`src/rtl/guess_pkg.sv`:
```
// Shared types and constants for the word-guess checker.
//   state_e    : checker FSM states
//   res_code_e : per-position score code (2 bits)
//   WORD_LEN, MAX_ATTEMPTS, ASCII_BS, ASCII_CR
package guess_pkg;

    localparam int unsigned WORD_LEN     = 5;
    localparam int unsigned MAX_ATTEMPTS = 6;

    localparam logic [7:0] ASCII_BS = 8'h08;
    localparam logic [7:0] ASCII_CR = 8'h0D;

    typedef enum logic [2:0] {
        StIdle,
        StCollect,
        StScoreGreen,
        StScoreYellow,
        StReport,
        StDone
    } state_e;

    typedef enum logic [1:0] {
        ResAbsent  = 2'd0,
        ResPresent = 2'd1,
        ResCorrect = 2'd2
    } res_code_e;

endpackage

```
`src/rtl/letter_decoder.sv`:
```
// Classifies one received byte (purely combinational).
//   byte_i      : raw ASCII byte
//   is_letter_o : 'A'-'Z' or 'a'-'z'
//   is_bs_o     : backspace
//   is_cr_o     : carriage return (submit)
//   upper_o     : byte with lowercase letters folded to uppercase
module letter_decoder
    import guess_pkg::*;
(
    input  logic [7:0] byte_i,
    output logic       is_letter_o,
    output logic       is_bs_o,
    output logic       is_cr_o,
    output logic [7:0] upper_o
);

    logic is_upper;
    logic is_lower;

    always_comb begin
        is_upper    = (byte_i >= 8'h41) && (byte_i <= 8'h5A);
        is_lower    = (byte_i >= 8'h61) && (byte_i <= 8'h7A);
        is_letter_o = is_upper || is_lower;
        is_bs_o     = (byte_i == ASCII_BS);
        is_cr_o     = (byte_i == ASCII_CR);
        upper_o     = is_lower ? (byte_i - 8'h20) : byte_i;
    end

endmodule

```
`config.mk`:
```
export PLATFORM = asap7
export DESIGN_NAME = letter_decoder
export DESIGN_NICKNAME = d
export VERILOG_FILES = /design/src/rtl/guess_pkg.sv /design/src/rtl/letter_decoder.sv
export SDC_FILE = /design/constraint.sdc
export NUM_CORES = 1
export LEC_CHECK = 0
export BUFFER_PORTS_ARGS = -buffer_cell BUFx2_ASAP7_75t_R
export CAP_MARGIN = 20
export CORE_AREA = 1 1 5.1 5.3
export CORNER = TC
export DETAILED_ROUTE_END_ITERATION = 8
export DIE_AREA = 0 0 6.1 6.3
export GPL_TIMING_DRIVEN = 0
export SYNTH_ARGS = -nofsm -noshare
export SYNTH_HDL_FRONTEND = slang
export SYNTH_SLANG_ARGS = --single-unit
export TNS_END_PERCENT = 20
```
`constraint.sdc`:
```
# times in ps, capacitances in fF
create_clock -name vclk -period 347
set_input_delay 104.1 -clock vclk [all_inputs]
set_output_delay 104.1 -clock vclk [all_outputs]
set_load 0.5 [all_outputs]
```
`asap7_excerpts/config.mk`:
```
# Some lines of asap7/config.mk
# A value set with ?= is a default, which the design's own settings replace.
export DONT_USE_CELLS          = *x1p*_ASAP7* *xp*_ASAP7*
export DONT_USE_CELLS          += SDF* ICG*
export IO_PLACER_H             ?= M4
export IO_PLACER_V             ?= M5
export MIN_ROUTING_LAYER       ?= M2
export MIN_CLK_ROUTING_LAYER   ?= M4
export MAX_ROUTING_LAYER       ?= M7
```
`asap7_excerpts/tech.lef`:
```
# Some lines of asap7/lef/asap7_tech_1x_201209.lef
LAYER M2
  TYPE ROUTING ;
  DIRECTION HORIZONTAL ;
  WIDTH 0.018 ;
  PITCH 0.045 0.036 ;
END M2
LAYER M3
  TYPE ROUTING ;
  DIRECTION VERTICAL ;
  PITCH 0.036 ;
  WIDTH 0.018 ;
END M3
LAYER M4
  TYPE ROUTING ;
  DIRECTION HORIZONTAL ;
  PITCH 0.048 ;
  WIDTH 0.024 ;
END M4
LAYER M5
  TYPE ROUTING ;
  DIRECTION VERTICAL ;
  PITCH 0.048 ;
  WIDTH 0.024 ;
END M5
LAYER M6
  TYPE ROUTING ;
  DIRECTION HORIZONTAL ;
  PITCH 0.064 ;
  WIDTH 0.032 ;
END M6
LAYER M7
  TYPE ROUTING ;
  DIRECTION VERTICAL ;
  PITCH 0.064 ;
  WIDTH 0.032 ;
  TYPE ROUTING ;
  DIRECTION VERTICAL ;
END M7
# Some lines of asap7/lef/asap7sc7p5t_28_R_1x_220121a.lef
SITE asap7sc7p5t
  CLASS CORE ;
  SIZE 0.054 BY 0.270 ;
END asap7sc7p5t
```
`asap7_excerpts/setRC.tcl`:
```
# Some lines of asap7/setRC.tcl
# kohm/um and fF/um, for estimates until the routed wires are extracted.
set_layer_rc -layer M2 -resistance 4.62311E-02 -capacitance 1.84542E-01
set_layer_rc -layer M3 -resistance 3.63251E-02 -capacitance 1.53955E-01
set_layer_rc -layer M4 -resistance 2.03083E-02 -capacitance 1.89434E-01
set_layer_rc -layer M5 -resistance 1.93005E-02 -capacitance 1.71593E-01
set_layer_rc -layer M6 -resistance 1.18619E-02 -capacitance 1.76146E-01
set_layer_rc -layer M7 -resistance 1.25311E-02 -capacitance 1.47030E-01
set_wire_rc -signal -resistance 3.23151E-02 -capacitance 1.73323E-01
set_wire_rc -clock -resistance 5.13971E-02 -capacitance 1.44549E-01
```
`asap7_excerpts/cells.lib`:
```
/* An excerpt, not the whole library; the values are those that the flow read. Cells: for some kinds
   of gate, the type with the most instances after synthesis of run 1. Some cells of the worst setup
   path after synthesis of run 1 are included. Some of that path's arcs have their delay table, with
   only the index points near the path's slews and loads. Of an arc's conditions, only those that
   set its delay on the path are kept. Further tables are examples, with their first few index
   points only. Units and nominal conditions, the same in each file, are given once. Other cells,
   attributes and tables are omitted. */
/* asap7/lib/NLDM/asap7sc7p5t_INVBUF_RVT_TT_nldm_220122.lib.gz */
library (asap7sc7p5t_INVBUF_RVT_TT_nldm_211120) {
  delay_model : table_lookup;
  capacitive_load_unit (1,ff);
  leakage_power_unit : "1pW";
  time_unit : "1ps";
  voltage_unit : "1V";
  nom_temperature : 25;
  nom_voltage : 0.7;
  operating_conditions (PVT_0P7V_25C) {
    process : 1;
    temperature : 25;
    voltage : 0.7;
  }
  power_lut_template (power_template_7x7_x1) {
    variable_1 : input_transition_time;
    variable_2 : total_output_net_capacitance;
  }
  cell (BUFx2_ASAP7_75t_R) {
    area : 0.0729;
    leakage_power () {
      value : 136.426;
    }
    pin (Y) {
      direction : output;
      function : "A";
      max_capacitance : 92.16;
      internal_power () {
        related_pin : "A";
        rise_power (power_template_7x7_x1) {
          index_1 ("5, 10");
          index_2 ("1.44, 2.88");
          values ( \
            "0.173793, 0.182104", \
            "0.170148, 0.177769" \
          );
        }
      }
    }
    pin (A) {
      direction : input;
      capacitance : 0.534279;
    }
  }
  cell (INVx1_ASAP7_75t_R) {
    area : 0.04374;
    leakage_power () {
      value : 51.1588;
    }
    pin (Y) {
      direction : output;
      function : "!A";
      max_capacitance : 46.08;
    }
    pin (A) {
      direction : input;
      capacitance : 0.619928;
    }
  }
}
/* asap7/lib/NLDM/asap7sc7p5t_OA_RVT_TT_nldm_211120.lib.gz */
library (asap7sc7p5t_OA_RVT_TT_nldm_211120) {
  lu_table_template (delay_template_7x7_x1) {
    variable_1 : input_net_transition;
    variable_2 : total_output_net_capacitance;
  }
  cell (OA211x2_ASAP7_75t_R) {
    area : 0.11664;
    pin (Y) {
      direction : output;
      function : "(A1 * B * C) + (A2 * B * C)";
      max_capacitance : 92.16;
      timing () {
        related_pin : "B";
        timing_sense : positive_unate;
        timing_type : combinational;
        when : "(A1 * A2 * C)";
        cell_fall (delay_template_7x7_x1) {
          index_1 ("5, 10, 20");
          index_2 ("1.44, 2.88");
          values ( \
            "35.09, 39.0991", \
            "36.8354, 40.8781", \
            "40.1358, 44.159" \
          );
        }
      }
    }
    pin (A1) {
      direction : input;
      capacitance : 0.488092;
    }
    pin (A2) {
      direction : input;
      capacitance : 0.516908;
    }
    pin (B) {
      direction : input;
      capacitance : 0.393812;
    }
    pin (C) {
      direction : input;
      capacitance : 0.404454;
    }
  }
  cell (OA31x2_ASAP7_75t_R) {
    area : 0.2187;
    pin (Y) {
      direction : output;
      function : "(A1 * B1) + (A2 * B1) + (A3 * B1)";
      max_capacitance : 92.16;
      timing () {
        related_pin : "A2";
        timing_sense : positive_unate;
        timing_type : combinational;
        cell_fall (delay_template_7x7_x1) {
          index_1 ("20, 40");
          index_2 ("1.44, 2.88, 5.76");
          values ( \
            "27.5846, 31.1155, 36.9496", \
            "31.8682, 35.4348, 41.3343" \
          );
        }
      }
      timing () {
        related_pin : "B1";
        timing_sense : positive_unate;
        timing_type : combinational;
        when : "(A1 * A2 * !A3)";
        cell_fall (delay_template_7x7_x1) {
          index_1 ("5, 10, 20");
          index_2 ("1.44, 2.88");
          values ( \
            "26.2888, 30.033", \
            "27.9065, 31.6478", \
            "31.4833, 35.219" \
          );
        }
      }
    }
    pin (A1) {
      direction : input;
      capacitance : 0.881756;
    }
    pin (A2) {
      direction : input;
      capacitance : 0.886317;
    }
    pin (A3) {
      direction : input;
      capacitance : 1.06364;
    }
    pin (B1) {
      direction : input;
      capacitance : 0.5018;
    }
  }
}
/* asap7/lib/NLDM/asap7sc7p5t_SIMPLE_RVT_TT_nldm_211120.lib.gz */
library (asap7sc7p5t_SIMPLE_RVT_TT_nldm_211120) {
  lu_table_template (delay_template_7x7_x1) {
    variable_1 : input_net_transition;
    variable_2 : total_output_net_capacitance;
  }
  power_lut_template (power_template_7x7_x1) {
    variable_1 : input_transition_time;
    variable_2 : total_output_net_capacitance;
  }
  cell (AND3x1_ASAP7_75t_R) {
    area : 0.08748;
    leakage_power () {
      value : 100.76;
    }
    pin (Y) {
      direction : output;
      function : "(A * B * C)";
      max_capacitance : 46.08;
    }
    pin (A) {
      direction : input;
      capacitance : 0.589755;
    }
    pin (B) {
      direction : input;
      capacitance : 0.553015;
    }
    pin (C) {
      direction : input;
      capacitance : 0.55229;
    }
  }
  cell (NOR2x1_ASAP7_75t_R) {
    area : 0.08748;
    leakage_power () {
      value : 82.0628;
    }
    pin (Y) {
      direction : output;
      function : "(!A * !B)";
      max_capacitance : 46.08;
    }
    pin (A) {
      direction : input;
      capacitance : 1.00136;
    }
    pin (B) {
      direction : input;
      capacitance : 1.01718;
    }
  }
  cell (OR2x2_ASAP7_75t_R) {
    area : 0.08748;
    leakage_power () {
      value : 150.186;
    }
    pin (Y) {
      direction : output;
      function : "(A) + (B)";
      max_capacitance : 92.16;
      internal_power () {
        related_pin : "B";
        rise_power (power_template_7x7_x1) {
          index_1 ("5, 10");
          index_2 ("1.44, 2.88, 5.76");
          values ( \
            "0.171217, 0.179948, 0.188093", \
            "0.167326, 0.175991, 0.184462" \
          );
        }
      }
    }
    pin (A) {
      direction : input;
      capacitance : 0.506717;
    }
    pin (B) {
      direction : input;
      capacitance : 0.520764;
    }
  }
  cell (OR3x1_ASAP7_75t_R) {
    area : 0.08748;
    pin (Y) {
      direction : output;
      function : "(A) + (B) + (C)";
      max_capacitance : 46.08;
      timing () {
        related_pin : "C";
        timing_sense : positive_unate;
        timing_type : combinational;
        cell_fall (delay_template_7x7_x1) {
          index_1 ("5, 10");
          index_2 ("0.72, 1.44, 2.88, 5.76");
          values ( \
            "27.9606, 31.5357, 37.4773, 47.77", \
            "29.074, 32.6708, 38.621, 48.8835" \
          );
        }
      }
    }
    pin (A) {
      direction : input;
      capacitance : 0.591509;
    }
    pin (B) {
      direction : input;
      capacitance : 0.553062;
    }
    pin (C) {
      direction : input;
      capacitance : 0.553348;
    }
  }
}
```
After elaboration in Yosys (flattened, before gate mapping)
Index checks and enable logic that the tools add are counted.

Output and inout port bits: 11. Register bits: 0.

Eq/ne operators: 2. $add $sub $neg: 1. Magnitude comparators: 4. Reduce and logical (&&, ||, !) cells: 3. Multiplexer cells: 1.

Operators with widths (count): 8-bit by 4-bit equality test with 1-bit output (second input constant) (2); 8-bit by 7-bit greater-or-equal comparator with 1-bit output (second input constant) (2); 8-bit by 7-bit less-or-equal comparator with 1-bit output (second input constant) (2); 8-bit 2-to-1 mux (1); 8-bit by 6-bit subtractor with 8-bit output (second input constant) (1); 1-bit logical AND (2); 1-bit logical OR (1).

Longest topological paths before layout
Gate-level depths: netlist of run 1.

Depth in word-level cells: 3. Mapped depth: 4. Mapped depth without buffers: 4.

Least setup slack after synthesis of run 1
Ideal clock, no wire load.

Path type: input to output. Start: in byte_i[1]. End: out is_letter_o. Data required time: 242.9 ps. Path slack: 19.2 ps. Buffers on the path: 0. Data arrival time: 223.7 ps. Stages on the path: 4. Cell sequence: OR3x1 OA31x2 OA31x2 OA211x2.

Cells in the longest elaborated chain, start to end: 3.

Ends and longest elaborated chain: start: declaration (line letter_decoder.sv:10) `input logic [7:0] byte_i,`; 8-bit by 7-bit greater-or-equal comparator with 1-bit output (tied with other cells) (line letter_decoder.sv:21) `is_upper = (byte_i >= 8'h41) && (byte_i <= 8'h5A);`; 1-bit logical AND (on tied branches) (line letter_decoder.sv:21, letter_decoder.sv:22); 1-bit logical OR * (line letter_decoder.sv:23) `is_letter_o = is_upper || is_lower;`; end: declaration (line letter_decoder.sv:11) `output logic is_letter_o,`.

Mark *: on every way between the ends. The rest lies on a longest branch, timed or not.

Worst setup path after layout of run 1
Start: in byte_i[7]. End: out is_letter_o.

Same word-level chain as after synthesis.

Use of the excerpt's cells after synthesis of run 1
Cells by type: BUFx2 (count 7, total area 0.510 µm²); OR2x2 (count 4, total area 0.350 µm²); INVx1 (count 4, total area 0.175 µm²); AND3x1 (count 3, total area 0.262 µm²); NOR2x1 (count 3, total area 0.262 µm²); OR3x1 (count 3, total area 0.262 µm²); OA31x2 (count 2, total area 0.437 µm²); OA211x2 (count 1, total area 0.117 µm²); types not in the excerpt (6) (count 8, total area 1.108 µm²); all cells (count 35, total area 3.485 µm²).

Cell delays on the worst setup path before layout of run 1
Ideal clock, no wire load.

Path type: input to output. Arrival at the input port: 104.1 ps.

Arcs: OR3x1 (timing arc C->Y, edge in and out fall->fall, input slew 0.0 ps, fanout 3, load capacitance 2.39 fF, cell delay 34.3 ps, arrival at the output 138.4 ps); OA31x2 (timing arc A2->Y, edge in and out fall->fall, input slew 23.0 ps, fanout 1, load capacitance 0.49 fF, cell delay 25.9 ps, arrival at the output 164.3 ps); OA31x2 (timing arc B1->Y, edge in and out fall->fall, input slew 10.1 ps, fanout 1, load capacitance 0.39 fF, cell delay 25.2 ps, arrival at the output 189.6 ps); OA211x2 (timing arc B->Y, edge in and out fall->fall, input slew 9.8 ps, fanout 1, load capacitance 0.50 fF, cell delay 34.1 ps, arrival at the output 223.7 ps).

Data arrival time: 223.7 ps. Data required time: 242.9 ps. Path slack: 19.2 ps.

==> results of run 1 <==
[metal layers]
| metal | up-vias | track usage |
|---|---|---|
| M1 | 162 | - |
| M2 | 206 | 0.05392 |
| M3 | 19 | 0.05696 |
| M4 | 9 | 0.01720 |
| M5 | 0 | 0.01415 |
| M6 | 0 | 0 |
| M7 | - | 0 |
[path summary, 6_finish.rpt]
path | endpoint | slack, ps
setup / recovery | is_letter_o | -14
hold / removal | upper_o[3] | 253
[critical path, delay by kind of cell]
family | cells | cell delay [ps]
buf+inv | 2 | 32
simple gates | 1 | 34
compound gates | 3 | 86
[logic make-up after synthesis]
family | after synthesis | synth area share
AOI/OAI and AO/OA | 7 | 0.2762
buffers and inverters | 11 | 0.1967
and+or+nand+nor | 17 | 0.5272
[cell usage after synthesis (all sizes together)]
cell type and n:
AO21 2, OR2 5, OA31 2, NOR2 3, AND5 1, INV 4, AND2 1, AND3 4
OA211 1, BUF 7, OR3 3, AOI21 2
[area by class of cell]
type / count / area [um^2]
Buffer: 7 / 0.5103
Fill cell: 97 / 9.448
Inverter: 4 / 0.1750
Multi-Input combinational cell: 24 / 2.799
Tap cell: 30 / 0.8748
Timing Repair Buffer: 24 / 2.595
[power breakdown]
| group | leakage, nW | internal, W | switching (W) |
|---|---|---|---|
| Clock | 0 | 0 | 0 |
| Combinational | 6.26 | 0.0000103 | 0.00000527 |
| Sequential | 0 | 0 | 0 |
| Total | 6.26 | 0.0000103 | 0.00000527 |
[metrics by stage]
step	worst slack, ps	total power (W)
floorplan	19.22	0.000006360
global placement	-32.08	0.00001182
detailed placement	-32.62	0.00001187
CTS	-15.28	0.00001575
global route	-16.64	0.00001639
finish	-13.94	0.00001561
[timing repair]
item | in CTS | in global routing
pin swaps | 8 | 3
hold buffers | 0 | 0
setup buffers | 5 | 0
endpoints found under the setup margin | 2 | 2
gates resized for setup | 24 | 0
==> flow_metrics.tcl, run 1 <==
set metrics [dict create \
    syn-cell-area_um2 3.485 \
    place_area_um2 5.745 \
    fp-row-count 15 \
    cp-start-kind "input port" \
    start_util 0.2125 \
    setup_viol_count_final 2 \
    grt_max_degree 8 \
    max_cap_violations 0 \
    tightest_slew_ps 28.48 \
    num_vias 396 \
    antennaDiodeCount 0 \
    slew_viol_final 0 \
    min-delay-start "byte_i[3]" \
    outcome "complete, but fails checks" \
    violations "setup timing" \
    gp_congestion 0.4615 \
    final_common_cell "BUFx2" \
    cpMostUsedCell "OA31x2" \
    worstPathArrival_ps 257 \
    crit_chain "BUFx12f > OR3x1 > OA31x2 > OA31x2 > OA211x2 > BUFx3" \
    startpoint "byte_i[7]" \
    synth_cell_type_count 14 \
    nNetsFinal 69 \
    seq_area_um2 0 \
    hpwlAfterDp_um 73.90 \
    setup_ws_ps -13.94 \
    drc_errors 0 \
    tns_ps -18.24 \
    yosys_warnings 1 \
    top_layer_used "M5" \
    core_um2 16.40 \
    required_ps 243 \
    synthTopCellsByArea "BUFx2, OA31x2, OR2x2, AND5x2, AND3x1" \
    wl_m2_um 27 \
    grt_first_pass_wirelength_um 152 \
    m4_wirelength_um 11 \
    holdWs_ps 252.9 \
    dieHeight_um 6.300 \
    p_leak_nw 6.256 \
    avgSynthCellArea_um2 0.09957 \
    period_minus_slack_ps 360.9 \
    max_freq_mhz 2771 \
    synth.largest_area_cell "BUFx2" \
    dr_wl_m3_um 40 \
    portBuffers 19 \
    seq_cell_count 0 \
    layout.cells.non_filler 89 \
    firstDrtPassIters 1 \
    yosysSeqAreaShare 0 \
    die_area_um2 38.43 \
    hp-class "input port to output port" \
    avgRoutedWirePerCell_um 0.9888 \
    fin_util 0.4240 \
    max_stage_delay_ps 35 \
    vias_per_cell 4.449 \
    cp_slowest_cell "OA211x2" \
    holdPathStages 3 \
    area_delta_synth_final_pct 99.56 \
    layout_common_cells "BUFx2, BUFx3, OR2x2, INVx1, BUFx6f" \
    drive_above_1_share 0.7119 \
    dp.cells 84 \
    io_pins 19 \
    irDropWorstVdd_mv 0.3874 \
    syn-instance-count 35 \
    power_density_nw_per_um2 2245 \
    final_area_um2 6.955 \
    crit_fanout 5 \
    drt_iter0_drc 0 \
    slew_headroom 0.9110 \
    post-route-period-util 1.040 \
    grt_pass1_vias 406 \
    die_x_um 6.100 \
    drtAntennaViolNets 0 \
    path_class "input port to output port" \
    grt_overflow 0 \
    nClkBuffers 0 \
    finalHoldViolations 0 \
    synth_nets 43 \
    drt_wl_total_um 88 \
    synth_top_area_frac 0.1464 \
    endpoint_kind "output port" \
    grt_usage 0.02901 \
    rsz0062_at_grt "yes" \
]
Power figures use the tool's default switching activity.
==> inputs of run 2 (changes only) <==
- REMOVE_ABC_BUFFERS: not set -> 1
==> run 2 against run 1 <==
  * The flow still finishes with violations (setup timing)
  * Die area unchanged
  * Highest routed layer unchanged
  * Wire length unchanged
  * Core utilization decreased by 4.7 points
==> flow_metrics.tcl, run 2 (synthesis gave the netlist of run 1 again) <==
set metrics [dict create \
    fp-row-count 15 \
    irDropWorstVdd_mv 0.3312 \
    antennaDiodeCount 0 \
    grt_overflow 0 \
    setup_ws_ps -14.17 \
    num_vias 363 \
    multiInputGateArea_um2 2.799 \
    hold_path_end "upper_o[3]" \
    start_util 0.2125 \
    drc_errors 0 \
    fillCellCount 91 \
    grt_usage 0.02767 \
    area_delta_synth_final_pct 77.39 \
    gp_congestion 0.4907 \
    power_density_nw_per_um2 2218 \
    vias_per_cell 4.538 \
    final_common_cell "BUFx2" \
    wl_m2_um 33 \
    post-route-period-util 1.041 \
    finalHoldViolations 0 \
    p_total_w 0.00001371 \
    seq_cell_count 0 \
    die_x_um 6.100 \
    top_layer_used "M5" \
    worstPathArrival_ps 257 \
    path_class "input port to output port" \
    io_pins 19 \
    dieHeight_um 6.300 \
    slew_viol_final 0 \
    max_cap_violations 0 \
    drtAntennaViolNets 0 \
    fin_util 0.3769 \
    setup_viol_count_final 2 \
    core_um2 16.40 \
    grt_pass1_vias 338 \
    holdPathStages 2 \
    rsz0062_at_grt "yes" \
    p_leak_nw 5.329 \
    outcome "complete, but fails checks" \
    crit_fanout 6 \
    nNetsFinal 60 \
    layout_common_cells "BUFx2, BUFx3, OR2x2, INVx1" \
    seq_area_um2 0 \
    drt_wl_total_um 88 \
    violations "setup timing" \
    cp-start-kind "input port" \
    place_area_um2 5.234 \
    grt_first_pass_wirelength_um 144 \
    die_area_um2 38.43 \
    slew_headroom 0.9090 \
    endpoint_kind "output port" \
    dr_wl_m3_um 35 \
    hpwlAfterDp_um 73.60 \
    drive_above_1_share 0.6600 \
    min-delay-start "byte_i[3]" \
    portBuffers 19 \
    max_freq_mhz 2769 \
    tightest_slew_ps 29.13 \
    grt_max_degree 8 \
    hp-class "input port to output port" \
    avgRoutedWirePerCell_um 1.100 \
    drt_iter0_drc 0 \
    required_ps 243 \
    m4_wirelength_um 17 \
    period_minus_slack_ps 361.2 \
    firstDrtPassIters 1 \
    nClkBuffers 0 \
    final_area_um2 6.182 \
]
run 2: through the flow:
stage	setup slack, ps	std cells	TNS, ps	hold WS [ps]
finish	-14.17	80	-18.89	237.4
detailed placement	-33.02	77	-36.62	242.5
floorplan	19.22	28	0	208.2
CTS	-15.80	80	-19.26	237.6
global route	-19.16	80	-29.94	238.0
global placement	-31.61	77	-34.20	242.3
run 2: critical path, stage by stage:
cell and delay [ps]:
BUFx12f 14, OR3x1 34, OA31x2 26, OA31x2 26, OA211x2 35, BUFx3 18
run 2: worst max-delay path by stage:
stage / start / endpoint / slack [ps] / depth (start not counted)
2_1_floorplan: byte_i[1] / is_letter_o / 19 / 4
3_3_place_gp: byte_i[7] / is_letter_o / -32 / 6
3_5_place_dp: byte_i[7] / is_letter_o / -33 / 6
4_1_cts: byte_i[7] / is_letter_o / -16 / 6
5_1_grt: byte_i[7] / is_letter_o / -19 / 6
6_report: byte_i[7] / is_letter_o / -14 / 6
run 2: layout make-up:
class                           count  share of cell area
Multi-Input combinational cell     24              0.4528
Timing Repair Buffer               22              0.3774
Tap cell                           30              0.1415
Inverter                            4             0.02830
run 2: where the power goes:
part           internal, W  switching [W]  total [W]
combinational   0.00000879     0.00000492  0.0000137
clock                    0              0          0
sequential               0              0          0
total           0.00000879     0.00000492  0.0000137
run 2: repair_timing:
item / CTS / global route
setup endpoints to repair: 2 / 2
pin swaps: 7 / 2
resized for setup: 22 / 0
hold buffers: 0 / 0
gates cloned: 0 / 0
setup buffers: 3 / 0
run 2: per-layer routing:
metal / GRT usage / up-vias
M7: 0 / -
M6: 0 / 0
M5: 0.003264 / 0
M4: 0.02523 / 3
M3: 0.04719 / 31
M2: 0.06205 / 185
M1: - / 144
